<file path="src/rtl/snn_core_param_if.sv">
// Control, result and memory-port bundle for snn_core_param.
// master = host/memory side, slave = the inference core.
interface snn_core_param_if #(
  parameter int N_IN   = 784,
  parameter int N_HID  = 32,
  parameter int N_OUT  = 10,
  parameter int LUT_AW = 11
);
  logic                             start;
  logic                             abort;
  logic                             q_input;
  logic [$clog2(N_IN)-1:0]          addr_input_unit;
  logic [$clog2(N_IN*N_HID)-1:0]    hw_addr;
  logic [7:0]                       hw_q;
  logic [$clog2(N_HID*N_OUT)-1:0]   ow_addr;
  logic [7:0]                       ow_q;
  logic [LUT_AW-1:0]                lut_addr;
  logic [7:0]                       lut_q;
  logic                             busy;
  logic                             done;
  logic [$clog2(N_OUT)-1:0]         digit;
  logic [7:0]                       max_val;

  modport master (
    output start, abort, q_input, hw_q, ow_q, lut_q,
    input  addr_input_unit, hw_addr, ow_addr, lut_addr, busy, done, digit, max_val
  );

  modport slave (
    input  start, abort, q_input, hw_q, ow_q, lut_q,
    output addr_input_unit, hw_addr, ow_addr, lut_addr, busy, done, digit, max_val
  );
endinterface

</file>
<file path="src/rtl/snn_core_param.sv">
// Two-layer fully-connected inference core: one signed MAC shared by both layers,
// external weight/LUT ROMs, internal hidden registers and a running argmax.
module snn_core_param #(
  parameter int N_IN   = 784,
  parameter int N_HID  = 32,
  parameter int N_OUT  = 10,
  parameter int ACC_W  = 26,
  parameter int FRAC   = 7,
  parameter int LUT_AW = 11
) (
  input logic            clk,
  input logic            rst_n,
  snn_core_param_if.slave bus
);
  localparam int IW  = $clog2(N_IN);
  localparam int HCW = (N_HID > 1) ? $clog2(N_HID) : 1;
  localparam int OCW = $clog2(N_OUT);
  localparam int HWA = $clog2(N_IN * N_HID);
  localparam int OWA = $clog2(N_HID * N_OUT);
  localparam int CW  = ((ACC_W > LUT_AW) ? ACC_W : LUT_AW) + 1;
  localparam logic signed [CW-1:0]  LUT_MAX  = CW'(2 ** (LUT_AW - 1) - 1);
  localparam logic signed [CW-1:0]  LUT_MIN  = ~LUT_MAX;
  localparam logic [LUT_AW-1:0]     LUT_BIAS = {1'b1, {(LUT_AW-1){1'b0}}};

  typedef enum logic [3:0] {
    IDLE, HID_MAC, HID_DRAIN, HID_ACT, HID_WR,
    OUT_MAC, OUT_DRAIN, OUT_ACT, OUT_WR, DONE
  } state_t;

  state_t state, state_nx;

  logic [IW-1:0]            i_cnt;
  logic [HCW-1:0]           h_cnt;
  logic [HCW-1:0]           k_cnt;
  logic [OCW-1:0]           o_cnt;
  logic [HWA-1:0]           hw_cnt;
  logic [OWA-1:0]           ow_cnt;
  logic signed [ACC_W-1:0]  acc;
  logic                     acc_en;
  logic signed [7:0]        hid_op;
  logic [7:0]               hid_mem [2**HCW];
  logic [7:0]               best_val;
  logic [OCW-1:0]           best_idx;
  logic [OCW-1:0]           digit_r;
  logic [7:0]               max_r;

  logic                     last_i, last_h, last_k, last_o;
  logic                     issue, hid_layer, busy, done, take;
  logic signed [7:0]        op1, op2;
  logic signed [ACC_W-1:0]  prod;
  logic signed [CW-1:0]     s_full;
  logic [LUT_AW-1:0]        lut_addr;
  logic [OCW-1:0]           new_idx;
  logic [7:0]               new_val;

  assign last_i = (i_cnt == IW'(N_IN - 1));
  assign last_h = (h_cnt == HCW'(N_HID - 1));
  assign last_k = (k_cnt == HCW'(N_HID - 1));
  assign last_o = (o_cnt == OCW'(N_OUT - 1));

  always_comb begin
    state_nx = state;
    busy     = (state != IDLE);
    done     = (state == DONE);
    if (state != IDLE && bus.abort) begin
      state_nx = IDLE;
    end else begin
      case (state)
        IDLE:      if (bus.start) state_nx = HID_MAC;
        HID_MAC:   if (last_i) state_nx = HID_DRAIN;
        HID_DRAIN: state_nx = HID_ACT;
        HID_ACT:   state_nx = HID_WR;
        HID_WR:    state_nx = last_h ? OUT_MAC : HID_MAC;
        OUT_MAC:   if (last_k) state_nx = OUT_DRAIN;
        OUT_DRAIN: state_nx = OUT_ACT;
        OUT_ACT:   state_nx = OUT_WR;
        OUT_WR:    state_nx = last_o ? DONE : OUT_MAC;
        DONE:      state_nx = IDLE;
        default:   state_nx = IDLE;
      endcase
    end
  end

  // Operands are selected by the layer the pipeline is currently in; the product
  // is formed at ACC_W width so narrow accumulators wrap exactly modulo 2^ACC_W.
  always_comb begin
    issue     = (state == HID_MAC) || (state == OUT_MAC);
    hid_layer = (state == HID_MAC) || (state == HID_DRAIN);
    op1       = hid_layer ? (bus.q_input ? 8'sd127 : 8'sd0) : hid_op;
    op2       = hid_layer ? bus.hw_q : bus.ow_q;
    prod      = ACC_W'(op1) * ACC_W'(op2);
  end

  always_comb begin
    s_full = CW'(acc >>> FRAC);
    if (!busy)                 lut_addr = '0;
    else if (s_full > LUT_MAX) lut_addr = '1;
    else if (s_full < LUT_MIN) lut_addr = '0;
    else                       lut_addr = s_full[LUT_AW-1:0] ^ LUT_BIAS;
  end

  always_comb begin
    take    = (o_cnt == '0) || (bus.lut_q > best_val);
    new_idx = take ? o_cnt : best_idx;
    new_val = take ? bus.lut_q : best_val;
  end

  always_ff @(posedge clk or negedge rst_n) begin
    if (!rst_n) begin
      state    <= IDLE;
      i_cnt    <= '0;
      h_cnt    <= '0;
      k_cnt    <= '0;
      o_cnt    <= '0;
      hw_cnt   <= '0;
      ow_cnt   <= '0;
      acc      <= '0;
      acc_en   <= 1'b0;
      hid_op   <= '0;
      best_val <= '0;
      best_idx <= '0;
      digit_r  <= '0;
      max_r    <= '0;
    end else begin
      state  <= state_nx;
      acc_en <= issue && !bus.abort;
      if (state == IDLE || state == HID_WR || state == OUT_WR) acc <= '0;
      else if (acc_en)                                         acc <= acc + prod;
      case (state)
        IDLE: if (bus.start) begin
          i_cnt  <= '0;
          h_cnt  <= '0;
          k_cnt  <= '0;
          o_cnt  <= '0;
          hw_cnt <= '0;
          ow_cnt <= '0;
        end
        HID_MAC: begin
          hw_cnt <= hw_cnt + HWA'(1);
          i_cnt  <= last_i ? '0 : i_cnt + IW'(1);
        end
        HID_WR: h_cnt <= last_h ? '0 : h_cnt + HCW'(1);
        OUT_MAC: begin
          ow_cnt <= ow_cnt + OWA'(1);
          k_cnt  <= last_k ? '0 : k_cnt + HCW'(1);
          hid_op <= hid_mem[k_cnt];
        end
        OUT_WR: begin
          o_cnt    <= last_o ? '0 : o_cnt + OCW'(1);
          best_val <= new_val;
          best_idx <= new_idx;
          // Result is published on the edge entering DONE so it appears with done.
          if (last_o && !bus.abort) begin
            digit_r <= new_idx;
            max_r   <= new_val;
          end
        end
        default: ;
      endcase
    end
  end

  always_ff @(posedge clk) begin
    if (state == HID_WR) hid_mem[h_cnt] <= bus.lut_q;
  end

  assign bus.addr_input_unit = i_cnt;
  assign bus.hw_addr         = hw_cnt;
  assign bus.ow_addr         = ow_cnt;
  assign bus.lut_addr        = lut_addr;
  assign bus.busy            = busy;
  assign bus.done            = done;
  assign bus.digit           = digit_r;
  assign bus.max_val         = max_r;
endmodule
</file>
<file path="src/flat_wrapper.sv">
// flat-port wrapper written by rule: the top's interface ports become plain ports
module snn_core_param_flat 
#(
  parameter int N_IN   = 784,
  parameter int N_HID  = 32,
  parameter int N_OUT  = 10,
  parameter int ACC_W  = 26,
  parameter int FRAC   = 7,
  parameter int LUT_AW = 11
)
  (clk, rst_n, bus_start, bus_abort, bus_q_input, bus_hw_q, bus_ow_q, bus_lut_q, bus_addr_input_unit, bus_hw_addr, bus_ow_addr, bus_lut_addr, bus_busy, bus_done, bus_digit, bus_max_val);
  snn_core_param_if #(.N_IN(N_IN), .N_HID(N_HID), .N_OUT(N_OUT), .LUT_AW(LUT_AW)) bus_i ();
  input logic clk;
  input logic rst_n;
  input wire logic [$bits(bus_i.start)-1:0] bus_start;
  input wire logic [$bits(bus_i.abort)-1:0] bus_abort;
  input wire logic [$bits(bus_i.q_input)-1:0] bus_q_input;
  input wire logic [$bits(bus_i.hw_q)-1:0] bus_hw_q;
  input wire logic [$bits(bus_i.ow_q)-1:0] bus_ow_q;
  input wire logic [$bits(bus_i.lut_q)-1:0] bus_lut_q;
  output wire logic [$bits(bus_i.addr_input_unit)-1:0] bus_addr_input_unit;
  output wire logic [$bits(bus_i.hw_addr)-1:0] bus_hw_addr;
  output wire logic [$bits(bus_i.ow_addr)-1:0] bus_ow_addr;
  output wire logic [$bits(bus_i.lut_addr)-1:0] bus_lut_addr;
  output wire logic [$bits(bus_i.busy)-1:0] bus_busy;
  output wire logic [$bits(bus_i.done)-1:0] bus_done;
  output wire logic [$bits(bus_i.digit)-1:0] bus_digit;
  output wire logic [$bits(bus_i.max_val)-1:0] bus_max_val;
  assign bus_i.start = bus_start;
  assign bus_i.abort = bus_abort;
  assign bus_i.q_input = bus_q_input;
  assign bus_i.hw_q = bus_hw_q;
  assign bus_i.ow_q = bus_ow_q;
  assign bus_i.lut_q = bus_lut_q;
  assign bus_addr_input_unit = bus_i.addr_input_unit;
  assign bus_hw_addr = bus_i.hw_addr;
  assign bus_ow_addr = bus_i.ow_addr;
  assign bus_lut_addr = bus_i.lut_addr;
  assign bus_busy = bus_i.busy;
  assign bus_done = bus_i.done;
  assign bus_digit = bus_i.digit;
  assign bus_max_val = bus_i.max_val;
  snn_core_param #(.N_IN(N_IN), .N_HID(N_HID), .N_OUT(N_OUT), .ACC_W(ACC_W), .FRAC(FRAC), .LUT_AW(LUT_AW)) u_core (.clk(clk), .rst_n(rst_n), .bus(bus_i));
endmodule
</file>
<file path="config.mk">
export PLATFORM = asap7
export DESIGN_NAME = snn_core_param_flat
export DESIGN_NICKNAME = d
export VERILOG_FILES = /design/src/rtl/snn_core_param_if.sv /design/src/rtl/snn_core_param.sv /design/src/flat_wrapper.sv
export SDC_FILE = /design/constraint.sdc
export NUM_CORES = 1
export LEC_CHECK = 0
export ABC_CLOCK_PERIOD_IN_PS = 840
export BUFFER_PORTS_ARGS = -buffer_cell BUFx2_ASAP7_75t_R
export CAP_MARGIN = 30
export CELL_PAD_IN_SITES_DETAIL_PLACEMENT = 0
export CELL_PAD_IN_SITES_GLOBAL_PLACEMENT = 1
export CORE_MARGIN = 1
export CORE_UTILIZATION = 25
export CORNER = BC
export CTS_BUF_LIST = BUFx4_ASAP7_75t_R BUFx8_ASAP7_75t_R
export CTS_CLUSTER_DIAMETER = 25
export DETAILED_ROUTE_END_ITERATION = 8
export PLACE_DENSITY = 0.49
export RECOVER_POWER = 25
export SLEW_MARGIN = 25
export SYNTH_ARGS = -nofsm -noshare
export SYNTH_HDL_FRONTEND = slang
export SYNTH_SLANG_ARGS = --single-unit
</file>
<file path="constraint.sdc">
# times in ps, capacitances in fF
create_clock -name clk -period 840 [get_ports clk]
set_input_delay 84 -clock clk [delete_from_list [all_inputs] [get_ports clk]]
set_output_delay 84 -clock clk [all_outputs]
set_load 3 [all_outputs]
</file>
-- After elaboration in Yosys (flattened, before gate mapping)
Memories as Yosys holds them, arrays and structs flattened. A register that Yosys moved wholly into a read port is not among the register bits.
Index checks and enable logic that the tools add are counted.
- register bits after elaboration: 103
- RAM bits: 256
- bits of input ports: 29
- output and inout port bits: 59
- logic and storage cells: 101
- memories kept: 1
- memory list (memory ; depth ; bits a word ; read ports ; clocked after Yosys merged registers in ; wr ports ; line ; RTL):
    u_core.hid_mem ; 32 ; 8 ; 1 ; 1 ; 1 ; snn_core_param.sv:41 ; logic [7:0] hid_mem [2**HCW];
- $add $sub $neg: 7
- multipliers: 1
- magnitude comparators: 3
- equality and inequality tests: 17
- muxes and demuxes: 34
- bitwise logic cells: 1
- reductions and logical operators: 24
- operators by type and width (cell ; number):
    $mux W26 ; 2
    $pmux W4 S9 ; 1
    $mux W11 ; 3
    $mux W4 ; 8
    $pmux W15 S2 ; 1
    $add A26 B16 Y26 ; 1
    $mux W8 ; 3
    $mux W10 ; 2
    $pmux W10 S2 ; 1
    $pmux W5 S2 ; 2
    $gt A19 B11 Y1 const B ; 1
    $lt A19 B11 Y1 const B ; 1
    $pmux W9 S2 ; 1
    $eq A4 B3 Y1 const B ; 4
    $mul A8 B8 Y16 ; 1
    $add A15 B1 Y15 const B ; 1
    $mux W15 ; 1
    $mux W5 ; 3
    $eq A4 B4 Y1 const B ; 3
    $add A10 B1 Y10 const B ; 1
    $add A5 B1 Y5 const B ; 2
    $eq A10 B10 Y1 const B ; 1
    $eq A5 B5 Y1 const B ; 2
    $reduce_and A2 Y1 ; 5
    other kinds (21) ; 36

-- Depth between registers and ports, before layout
Gate-level depths: netlist of run 1.
- depth after elaboration: 7
- gate-level depth with buffers: 30
- depth with buffers taken out: 27

-- Worst setup path before layout of run 1
OpenSTA, ideal clock, no wires.
- kind: register to register
- start point: reg u_core.state[1]
- end point: reg u_core.acc[24]
- library setup time: 14.9 ps
- data arrival time: 711.2 ps
- required time: 825.1 ps
- path slack: 113.9 ps
- cell stages (with the launch flop): 29
- buffers on the path: 2
- clock period less this slack: 726.1 ps
- cells stage by stage: DFFASRHQNx1 XOR2x2 BUFx2 NAND3x1 BUFx2 OAI21x1 NAND2x1 FAx1 FAx1 XOR2x2 FAx1 OR3x1 INVx1 NOR2x1 FAx1 INVx1 FAx1 INVx1 FAx1 MAJx2 NOR2x1 OA31x2 AO21x1 AND3x1 OA21x2 AO32x1 AO32x1 NAND2x1 AO221x1
- cells in the longest elaborated chain, start to end: 7
- elaborated cells between the ends (all ways): 15
- classes of those cells: 1 x add/sub; 1 x mul; 4 x eq/ne; 4 x mux; 5 x reduce/logical
- ends and longest elaborated chain (element ; line ; RTL):
    start, declared ; snn_core_param.sv:30 ; state_t state, state_nx;
    start signal, assigned ; snn_core_param.sv:125 ; state <= state_nx;
    $eq A4 B1 Y1 or $eq A4 B2 Y1 (tied branches) ; snn_core_param.sv:88 ; hid_layer = (state == HID_MAC) || (state == HID_DRAIN);
    $logic_or A1 B1 Y1 ; snn_core_param.sv:88 ;
    $mux W8 (on tied branches) ; snn_core_param.sv:89, snn_core_param.sv:90 ;
    $mul A8 B8 Y16 ; snn_core_param.sv:91 ; prod = ACC_W'(op1) * ACC_W'(op2);
    $add A26 B16 Y26 ; snn_core_param.sv:128 ; else if (acc_en) acc <= acc + prod;
    $mux W26 ; snn_core_param.sv:128 ;
    $mux W26 ; snn_core_param.sv:127 ; if (state == IDLE || state == HID_WR || state == OUT_WR) acc <= '0;
    end signal, assigned ; snn_core_param.sv:128 ;
    end, declared ; snn_core_param.sv:38 ; logic signed [ACC_W-1:0] acc;
Several ways; a longest one is shown, not always the timed one. The select of a mux whose other input is x is not followed.
A chain may end at the register's enable or synchronous reset.

-- Worst setup path after layout of run 1
- start point: reg u_core.state[0]
- end point: reg u_core.acc[24]
Same word-level chain as after synthesis.

==> impl_metrics.json, run 1 <==
{
  "drv_slew": 0,
  "grt_pass1_wl_mm": 12.0,
  "grt_pass1_vias": 19800,
  "syn_to_final_growth_pct": 6.64,
  "dpl.hpwl_mm": 5.45,
  "ys_ff_latch": 367,
  "ctsRootBufferMaster": "BUFx8",
  "vias_per_cell": 7.74,
  "drtPass1Iterations": 4,
  "synth_top_area_frac": 0.235,
  "mostFrequentLayoutCells": "AO21x1, DFFHQNx1, NOR2x1, INVx1, NAND2x1",
  "tns_ps": 0,
  "die_x_um": 37.7,
  "ys.flop_type": "DFFHQNx1",
  "outcome": "finished clean",
  "async_flop_share": 0.302,
  "hp-class": "primary input to async pin",
  "hold_viol": 0,
  "antenna_left": 0,
  "dpl.cell_count": 2778,
  "clockBufferDepth": 3,
  "via_count": 22100,
  "cts_setup_buffers": 0,
  "ys_types": 42,
  "place_congestion": 0.549,
  "ys_seq_area_frac": 0.367,
  "start_kind": "register",
  "place_ws_ps": 55.1,
  "cts_tree": "done",
  "wl_per_cell_um": 2.82,
  "required_ps": 896,
  "setup_slack_ps": 53.6,
  "min_period_over_period": 0.936,
  "critPathArrivalTime_ps": 842,
  "stdcell_count": 2859,
  "die_h_um": 37.7,
  "setup_violations": 0,
  "rsz0062_at_grt": "no",
  "end_kind": "register",
  "clock_latency_ps": 72,
  "route.detailed.drc": 0,
  "final_common_cell": "AO21x1",
  "syn_area_um2": 318,
  "crit_buf_inv": 3,
  "reg2reg_to": "u_core.acc[24]",
  "crit_family": "adder cells",
  "netlist_top_cells_area": "DFFHQNx1, DFFASRHQNx1, AO21x1",
  "fin_skew_ps": 6.36,
  "dr_wl_m4_um": 460,
  "r2r_setup_slack_ps": 54,
  "clkSlewWorstSetupHoldPaths_ps": 12,
  "placed_cell_area_um2": 327,
  "max_freq_ghz": 1.27,
  "drv_cap": 0,
  "core-area_um2": 1260,
  "route.m3.wl_mm": 3.94,
  "relSlewSlack": 0.358,
  "port_buffers": 87,
  "cp_common_cell": "FAx1",
  "fin_crit_ps": 786,
  "critPathSlowestCell": "DFFASRHQNx1",
  "drive_above_1_share": 0.268,
  "routed_wl_mm": 8.06,
  "netlist_instances": 2412,
  "nFillCells": 5488,
  "yosysWarnings": 1,
  "cts-hold-fix-buffers": 0,
  "top_layer": "M5",
  "worst_pin_slew_ps": 206,
  "reg2reg_depth": 26,
  "ctsResizeCount": 0,
  "cts_inserted_buffers": 46,
  "syn_area_per_cell_um2": 0.132,
  "grt.total_usage": 0.0668,
  "max_stage_delay_ps": 61,
  "wl_m2_mm": 3.51,
  "cts_sinks": 367,
  "crit_fanout": 15,
  "yosys.area.top_type": "DFFHQNx1",
  "placementRows": 131,
  "final_nets": 2598,
  "h-tree-depth": 2,
  "grt_max_degree": 60,
  "path_class": "register to register",
  "n_antenna_cell": 0,
  "final_cell_area_um2": 339,
  "top_level_ports": 88,
  "dieArea_um2": 1420,
  "drt_iter0_drc": 464,
  "start_util": 0.252,
  "grt_overflow_total": 0,
  "crit-reg2reg-launch": "u_core.state[0]"
}
-- worst max-delay path by stage --
stage / from / cells after the start / endpoint
final: u_core.state[0] / 26 / u_core.acc[24]
after global routing: u_core.state[0] / 26 / u_core.acc[24]
after CTS: u_core.state[0] / 26 / u_core.acc[24]
after detailed placement: u_core.state[0] / 26 / u_core.acc[24]
after global placement: u_core.state[0] / 26 / u_core.acc[24]
after floorplan: u_core.state[1] / 28 / u_core.acc[24]
-- cell usage after synthesis (8+ instances only) --
cell type    count
AO21x1         320
DFFHQNx1       256
NOR2x1         241
INVx1          198
BUFx2          167
NAND2x1        155
OA21x2         113
DFFASRHQNx1    111
AND2x2         107
AO221x1         85
XNOR2x2         75
OA211x2         72
AND3x1          71
FAx1            70
OR3x1           64
OR2x2           53
XOR2x2          40
AOI21x1         38
OAI21x1         38
MAJx2           20
OR4x1           19
AND4x1          17
AO32x1          13
AO22x1          12
OAI22x1         11
OR5x1            8
-- per-layer routing --
metal | GRT usage | vias up
M1 | - | 8112
M2 | 0.163 | 12900
M3 | 0.137 | 982
M4 | 0.0125 | 138
M5 | 0.0116 | 0
M6 | 0 | 0
M7 | 0 | -
-- final cells by class --
cell class                      instances  area, um2  area share
Multi-Input combinational cell       1674        180       0.530
Sequential cell                       367        117       0.344
Timing Repair Buffer                  101       7.51      0.0221
Tie cell                              111       4.86      0.0143
Inverter                              198       8.66      0.0255
Clock buffer                           68       10.7      0.0314
Clock inverter                         12       1.37     0.00404
Tap cell                              328       9.56      0.0282
-- logic make-up after synthesis --
kind of cell    after synthesis  synth area share
compound gates              716             0.241
buf+inv                     370            0.0674
other cells                   1          0.000137
simple gates                749             0.211
flops                       367             0.367
fa+ha+maj                    90            0.0531
xor+xnor                    119            0.0602
-- registers in the layout, indices dropped and copies added, names as in the netlist, 4 cells and up --
signal                      count
u_core.h_cnt                    5
u_core.k_cnt                    5
u_core.bus.hw_addr             15
u_core.best_idx                 4
u_core.o_cnt                    4
u_core.hid_op                   8
u_core.state                    4
u_core.bus.addr_input_unit     10
u_core.acc                     26
u_core.best_val                 8
u_core.bus.max_val              8
u_core.hid_mem                256
u_core.bus.digit                4
u_core.bus.ow_addr              9
-- per-stage QoR --
step / hold slack [ps] / util
after CTS: 20.7 / 0.269
after floorplan: 36.9 / -
final: 19.5 / 0.269
after global routing: 14.9 / 0.269
after global placement: 37.8 / 0.260
after detailed placement: 38.1 / 0.260
Power of run 1 is left out: the tool's default activity adds up to more than one toggle a clock period on the data nets, which glitch-free logic cannot reach.
==> run 2: changes to the inputs <==
==> constraint.sdc (replaced) <==
# times in ps, capacitances in fF
create_clock -name clk -period 840 [get_ports clk]
set_input_delay 42 -clock clk [delete_from_list [all_inputs] [get_ports clk]]
set_output_delay 42 -clock clk [all_outputs]
set_load 3 [all_outputs]
==> run 2 against run 1 <==
- sequential share of layout area fell by 0.19 points
- sequential cell count did not move
- final cell count rose by 0.56%
- global-route usage rose by 0.071 points
- non-clock buffer count rose by 10
- first-iteration DRC count rose by 4.5%
- hold slack got worse by 5.4 ps
- fmax barely moved
- via count fell by 0.79%
- critical path depth did not move
- count of clock-buffer cells in the layout rose by 4
==> impl_metrics.json, run 2 (same netlist as run 1, synthesis figures left out) <==
{
  "min_period_over_period": 0.936,
  "clkSlewWorstSetupHoldPaths_ps": 11,
  "drtPass1Iterations": 6,
  "fin_skew_ps": 5.88,
  "via_count": 22000,
  "clock_latency_ps": 72,
  "route.detailed.drc": 0,
  "wl_m2_mm": 3.48,
  "final_nets": 2609,
  "setup_slack_ps": 54.1,
  "grt.total_usage": 0.0675,
  "outcome": "finished clean",
  "final_common_cell": "AO21x1",
  "hold_viol": 0,
  "worst_pin_slew_ps": 199,
  "vias_per_cell": 7.64,
  "h-tree-depth": 2,
  "relSlewSlack": 0.379,
  "cp_common_cell": "FAx1",
  "cts_inserted_buffers": 47,
  "place_congestion": 0.538,
  "start_kind": "register",
  "dr_wl_m4_um": 475,
  "place_ws_ps": 56.7,
  "setup_violations": 0,
  "drv_cap": 0,
  "tns_ps": 0,
  "utilization": 0.271,
  "required_ps": 895,
  "rsz0062_at_grt": "no",
  "grt_overflow_total": 0,
  "placementRows": 131,
  "largest_register": "u_core.hid_mem",
  "core-area_um2": 1260,
  "end_kind": "register",
  "ctsRootBufferMaster": "BUFx8",
  "grt_max_degree": 61,
  "cts_setup_buffers": 0,
  "antenna_left": 0,
  "wl_per_cell_um": 2.83,
  "dpl.hpwl_mm": 5.52,
  "cts_sinks": 367,
  "hp-class": "primary input to register",
  "path_class": "register to register",
  "dieArea_um2": 1420,
  "die_x_um": 37.7,
  "drive_above_1_share": 0.272,
  "drt_iter0_drc": 485,
  "cts_tree": "done",
  "start_util": 0.252,
  "largest_reg_flops": 256,
  "clockBufferDepth": 3,
  "drv_slew": 0,
  "port_buffers": 87,
  "cts-hold-fix-buffers": 4,
  "max_freq_ghz": 1.27,
  "syn_to_final_growth_pct": 7.22,
  "route.m3.wl_mm": 3.96,
  "critPathArrivalTime_ps": 841,
  "mostFrequentLayoutCells": "AO21x1, DFFHQNx1, NOR2x1, INVx1, NAND2x1",
  "die_h_um": 37.7,
  "critPathSlowestCell": "DFFASRHQNx1",
  "top_level_ports": 88,
  "n_antenna_cell": 0,
  "grt_pass1_wl_mm": 12.1,
  "routed_wl_mm": 8.13,
  "ctsResizeCount": 0,
  "grt_pass1_vias": 20100,
  "fin_crit_ps": 786,
  "max_stage_delay_ps": 60,
  "crit_fanout": 15
}
run 2: worst paths after layout:
path                                                    start                       endpoint  slack [ps]  cells past startpoint
worst max-delay path                          u_core.state[0]                 u_core.acc[24]          54                     26
worst min-delay path                                bus_abort                u_core.state[1]          14                      4
worst max register to register                u_core.state[0]                 u_core.acc[24]          54                     26
worst min register to register  u_core.bus.addr_input_unit[9]  u_core.bus.addr_input_unit[9]          39                      1
max in group asynchronous                               rst_n                  u_core.acc[8]         608                      6
min in group asynchronous                               rst_n          u_core.bus.max_val[0]          23                      4
run 2: cell type report:
type / count / area, um2
flip-flops and latches: 367 / 117
tie cells: 111 / 4.86
well taps: 328 / 9.56
clock inverters: 14 / 1.46
repair buffers: 111 / 8.65
inverters: 198 / 8.66
multi-input cells: 1674 / 180
fillers: 5598 / 919
clock buffers: 72 / 11.3
run 2: per-stage QoR:
stage	cell area (um2)	hold WS, ps	std cells
after floorplan	323	25.1	2522
after global placement	327	37.8	2776
after detailed placement	328	38.2	2780
after CTS	341	0.321	2870
after global routing	341	8.95	2875
final	341	14.1	2875
run 2: layer usage:
| metal | share of wire | up-vias | track usage |
|---|---|---|---|
| M7 | 0 | - | 0 |
| M6 | 0 | 2 | 0 |
| M5 | 0.026 | 2 | 0.0141 |
| M4 | 0.058 | 150 | 0.0126 |
| M3 | 0.49 | 888 | 0.137 |
| M2 | 0.43 | 12800 | 0.164 |
| M1 | - | 8135 | - |
run 2: critical path, delay by kind of cell (launching register included):
family | cells | cell delay (ps)
xor gates and xnor gates | 2 | 78
AOI/OAI and AO/OA | 8 | 190
DFF | 1 | 60
buffers and inverters | 3 | 40
and+or+nand+nor | 6 | 142
adders and majority gates | 7 | 251
Power of run 2 is left out for the same reason.
==> run 3: changes to the inputs <==
Settings changed: ABC_AREA set to 1.
==> run 3 against run 2 <==
- the run now ends with capacitance limit, slew limit unresolved
- die area grew 2.4%
- critical path depth grew 1
- synthesized cell count is 8.5% higher
- first-iteration DRC count decreased by 25%
- utilization is essentially flat
- sequential cell count unchanged
- critical path type unchanged
- largest cell class unchanged
==> impl_metrics.json, run 3 <==
{
  "ys_seq_area_frac": 0.358,
  "whs_path_depth": 4,
  "fin_crit_ps": 729,
  "setup_violations": 0,
  "yosysWarnings": 1,
  "holdPathEnd": "u_core.acc_en",
  "tns_ps": 0,
  "ctsRootBufferMaster": "BUFx8",
  "clockBufferDepth": 3,
  "netlist_instances": 2617,
  "syn_area_um2": 326,
  "drv_cap": 1,
  "path_class": "register to register",
  "largest_reg_flops": 256,
  "relSlewSlack": -0.310,
  "ys_ff_latch": 367,
  "dr_wl_m4_um": 500,
  "cts_tree": "done",
  "drv_slew": 112,
  "drive_above_1_share": 0.260,
  "top_level_ports": 88,
  "route.m3.wl_mm": 4.03,
  "cts_sinks": 367,
  "grt_pass1_wl_mm": 12.3,
  "grt_overflow_total": 0,
  "mostFrequentLayoutCells": "AO21x1, NAND2x1, INVx1, OA21x2, DFFHQNx1",
  "antenna_left": 0,
  "wl_m2_mm": 3.50,
  "h-tree-depth": 2,
  "final_common_cell": "AO21x1",
  "reg2reg_to": "u_core.acc[22]",
  "critPathArrivalTime_ps": 781,
  "place_congestion": 0.549,
  "drt_iter0_drc": 365,
  "grt_pass1_vias": 20700,
  "rsz0062_at_grt": "no",
  "ys_types": 39,
  "cts_inserted_buffers": 48,
  "via_count": 22600,
  "violations": "capacitance limit, slew limit",
  "largest_register": "u_core.hid_mem",
  "n_antenna_cell": 0,
  "hold_start": "bus_abort",
  "dpl.hpwl_mm": 5.61,
  "die_h_um": 38.1,
  "core-area_um2": 1300,
  "route.detailed.drc": 0,
  "async_flop_share": 0.302,
  "final_cell_area_um2": 351,
  "end_kind": "register",
  "r2r_setup_slack_ps": 111,
  "placementRows": 133,
  "clock_latency_ps": 71,
  "placed_cell_area_um2": 337,
  "crit-reg2reg-launch": "u_core.state[3]",
  "wl_per_cell_um": 2.66,
  "ys.flop_type": "DFFHQNx1",
  "fin_skew_ps": 5.17,
  "max_freq_ghz": 1.37,
  "hold_viol": 0,
  "min_period_over_period": 0.868,
  "routed_wl_mm": 8.23,
  "outcome": "finished with violations",
  "yosys.area.top_type": "DFFHQNx1",
  "drtPass1Iterations": 4,
  "grt_max_degree": 112,
  "yosysMostFrequentCell": "AO21x1",
  "vias_per_cell": 7.28,
  "whs_ps": 9.22,
  "netlist_top_cells_area": "DFFHQNx1, DFFASRHQNx1, AO21x1",
  "die_x_um": 38.1,
  "utilization": 0.271,
  "start_util": 0.252,
  "grt.total_usage": 0.0675,
  "dieArea_um2": 1450,
  "synth_top_area_frac": 0.229,
  "port_buffers": 87,
  "start_kind": "register",
  "syn_area_per_cell_um2": 0.125,
  "required_ps": 891,
  "syn_to_final_growth_pct": 7.46,
  "synth_commonest_cells": "AO21x1, NAND2x1, INVx1, OA21x2, DFFHQNx1",
  "crit_fanout": 18,
  "clkSlewWorstSetupHoldPaths_ps": 12,
  "hp-class": "primary input to register",
  "final_nets": 2827,
  "reg2reg_depth": 27,
  "worst_pin_slew_ps": 419
}
-- run 3: timing repair --
| item | 4_1_cts | 5_1_grt |
|---|---|---|
| gates resized for setup | 0 | 0 |
| endpoints found under the hold margin | 9 | 0 |
| setup buffers | 0 | 0 |
| hold buffers | 2 | 0 |
-- run 3: how the worst max path moves through the flow --
stage,startpoint,depth (start not counted),slack [ps],end
6_report,u_core.state[3],27,111,u_core.acc[22]
5_1_grt,u_core.state[2],28,77,u_core.acc[22]
4_1_cts,u_core.state[3],27,111,u_core.acc[22]
3_5_place_dp,u_core.state[3],27,117,u_core.acc[22]
3_3_place_gp,u_core.state[2],28,121,u_core.acc[22]
2_1_floorplan,u_core.state[2],27,187,u_core.acc[20]
-- run 3: critical path, stage by stage, from the launching register on --
cell,delay (ps)
DFFASRHQNx1,60
AND2x4,34
INVx3,13
NOR2x1,37
INVx1,27
AO21x1,40
AND2x2,26
FAx1,42
FAx1,52
AND2x2,27
FAx1,48
XOR2x2,36
FAx1,14
INVx1,12
FAx1,15
INVx1,17
FAx1,17
INVx1,21
AND3x1,27
NOR2x1,14
OR4x1,32
AOI21x1,15
AOI21x1,14
OAI21x1,19
NAND2x2,12
NAND2x1,13
XNOR2x1,9
OAI21x1,9
-- run 3: per-stage QoR --
step / setup slack (ps) / std cells
2_1_floorplan: 187 / 2727
3_3_place_gp: 121 / 3007
3_5_place_dp: 117 / 3007
4_1_cts: 111 / 3095
5_1_grt: 77.1 / 3097
6_report: 111 / 3097
-- run 3: metal layers --
metal | share of wire | vias up | GRT usage
M7 | 0 | - | 0
M6 | 0 | 0 | 0
M5 | 0.024 | 0 | 0.0126
M4 | 0.061 | 147 | 0.0145
M3 | 0.49 | 915 | 0.138
M2 | 0.43 | 13000 | 0.163
M1 | - | 8531 | -
-- run 3: cell families (layout without fill, tap and decap cells) --
| kind of cell | after synthesis | count (layout) | synth area share |
|---|---|---|---|
| other cells | 1 | 111 | 0.000134 |
| simple gates | 750 | 750 | 0.207 |
| buf+inv | 454 | 491 | 0.0753 |
| compound gates | 877 | 877 | 0.268 |
| xor+xnor | 94 | 94 | 0.0463 |
| fa+ha+maj | 74 | 74 | 0.0454 |
| flops | 367 | 367 | 0.358 |
-- run 3: cell type report --
| class | count | area, um2 |
|---|---|---|
| fillers | 5845 | 945 |
| tie cells | 111 | 4.86 |
| clock buffers | 82 | 12.6 |
| well taps | 333 | 9.71 |
| flip-flops and latches | 367 | 117 |
| clock inverters | 4 | 0.262 |
| inverters | 304 | 13.4 |
| multi-input cells | 1795 | 185 |
| repair buffers | 101 | 8.11 |
Power of run 3 is left out for the same reason.
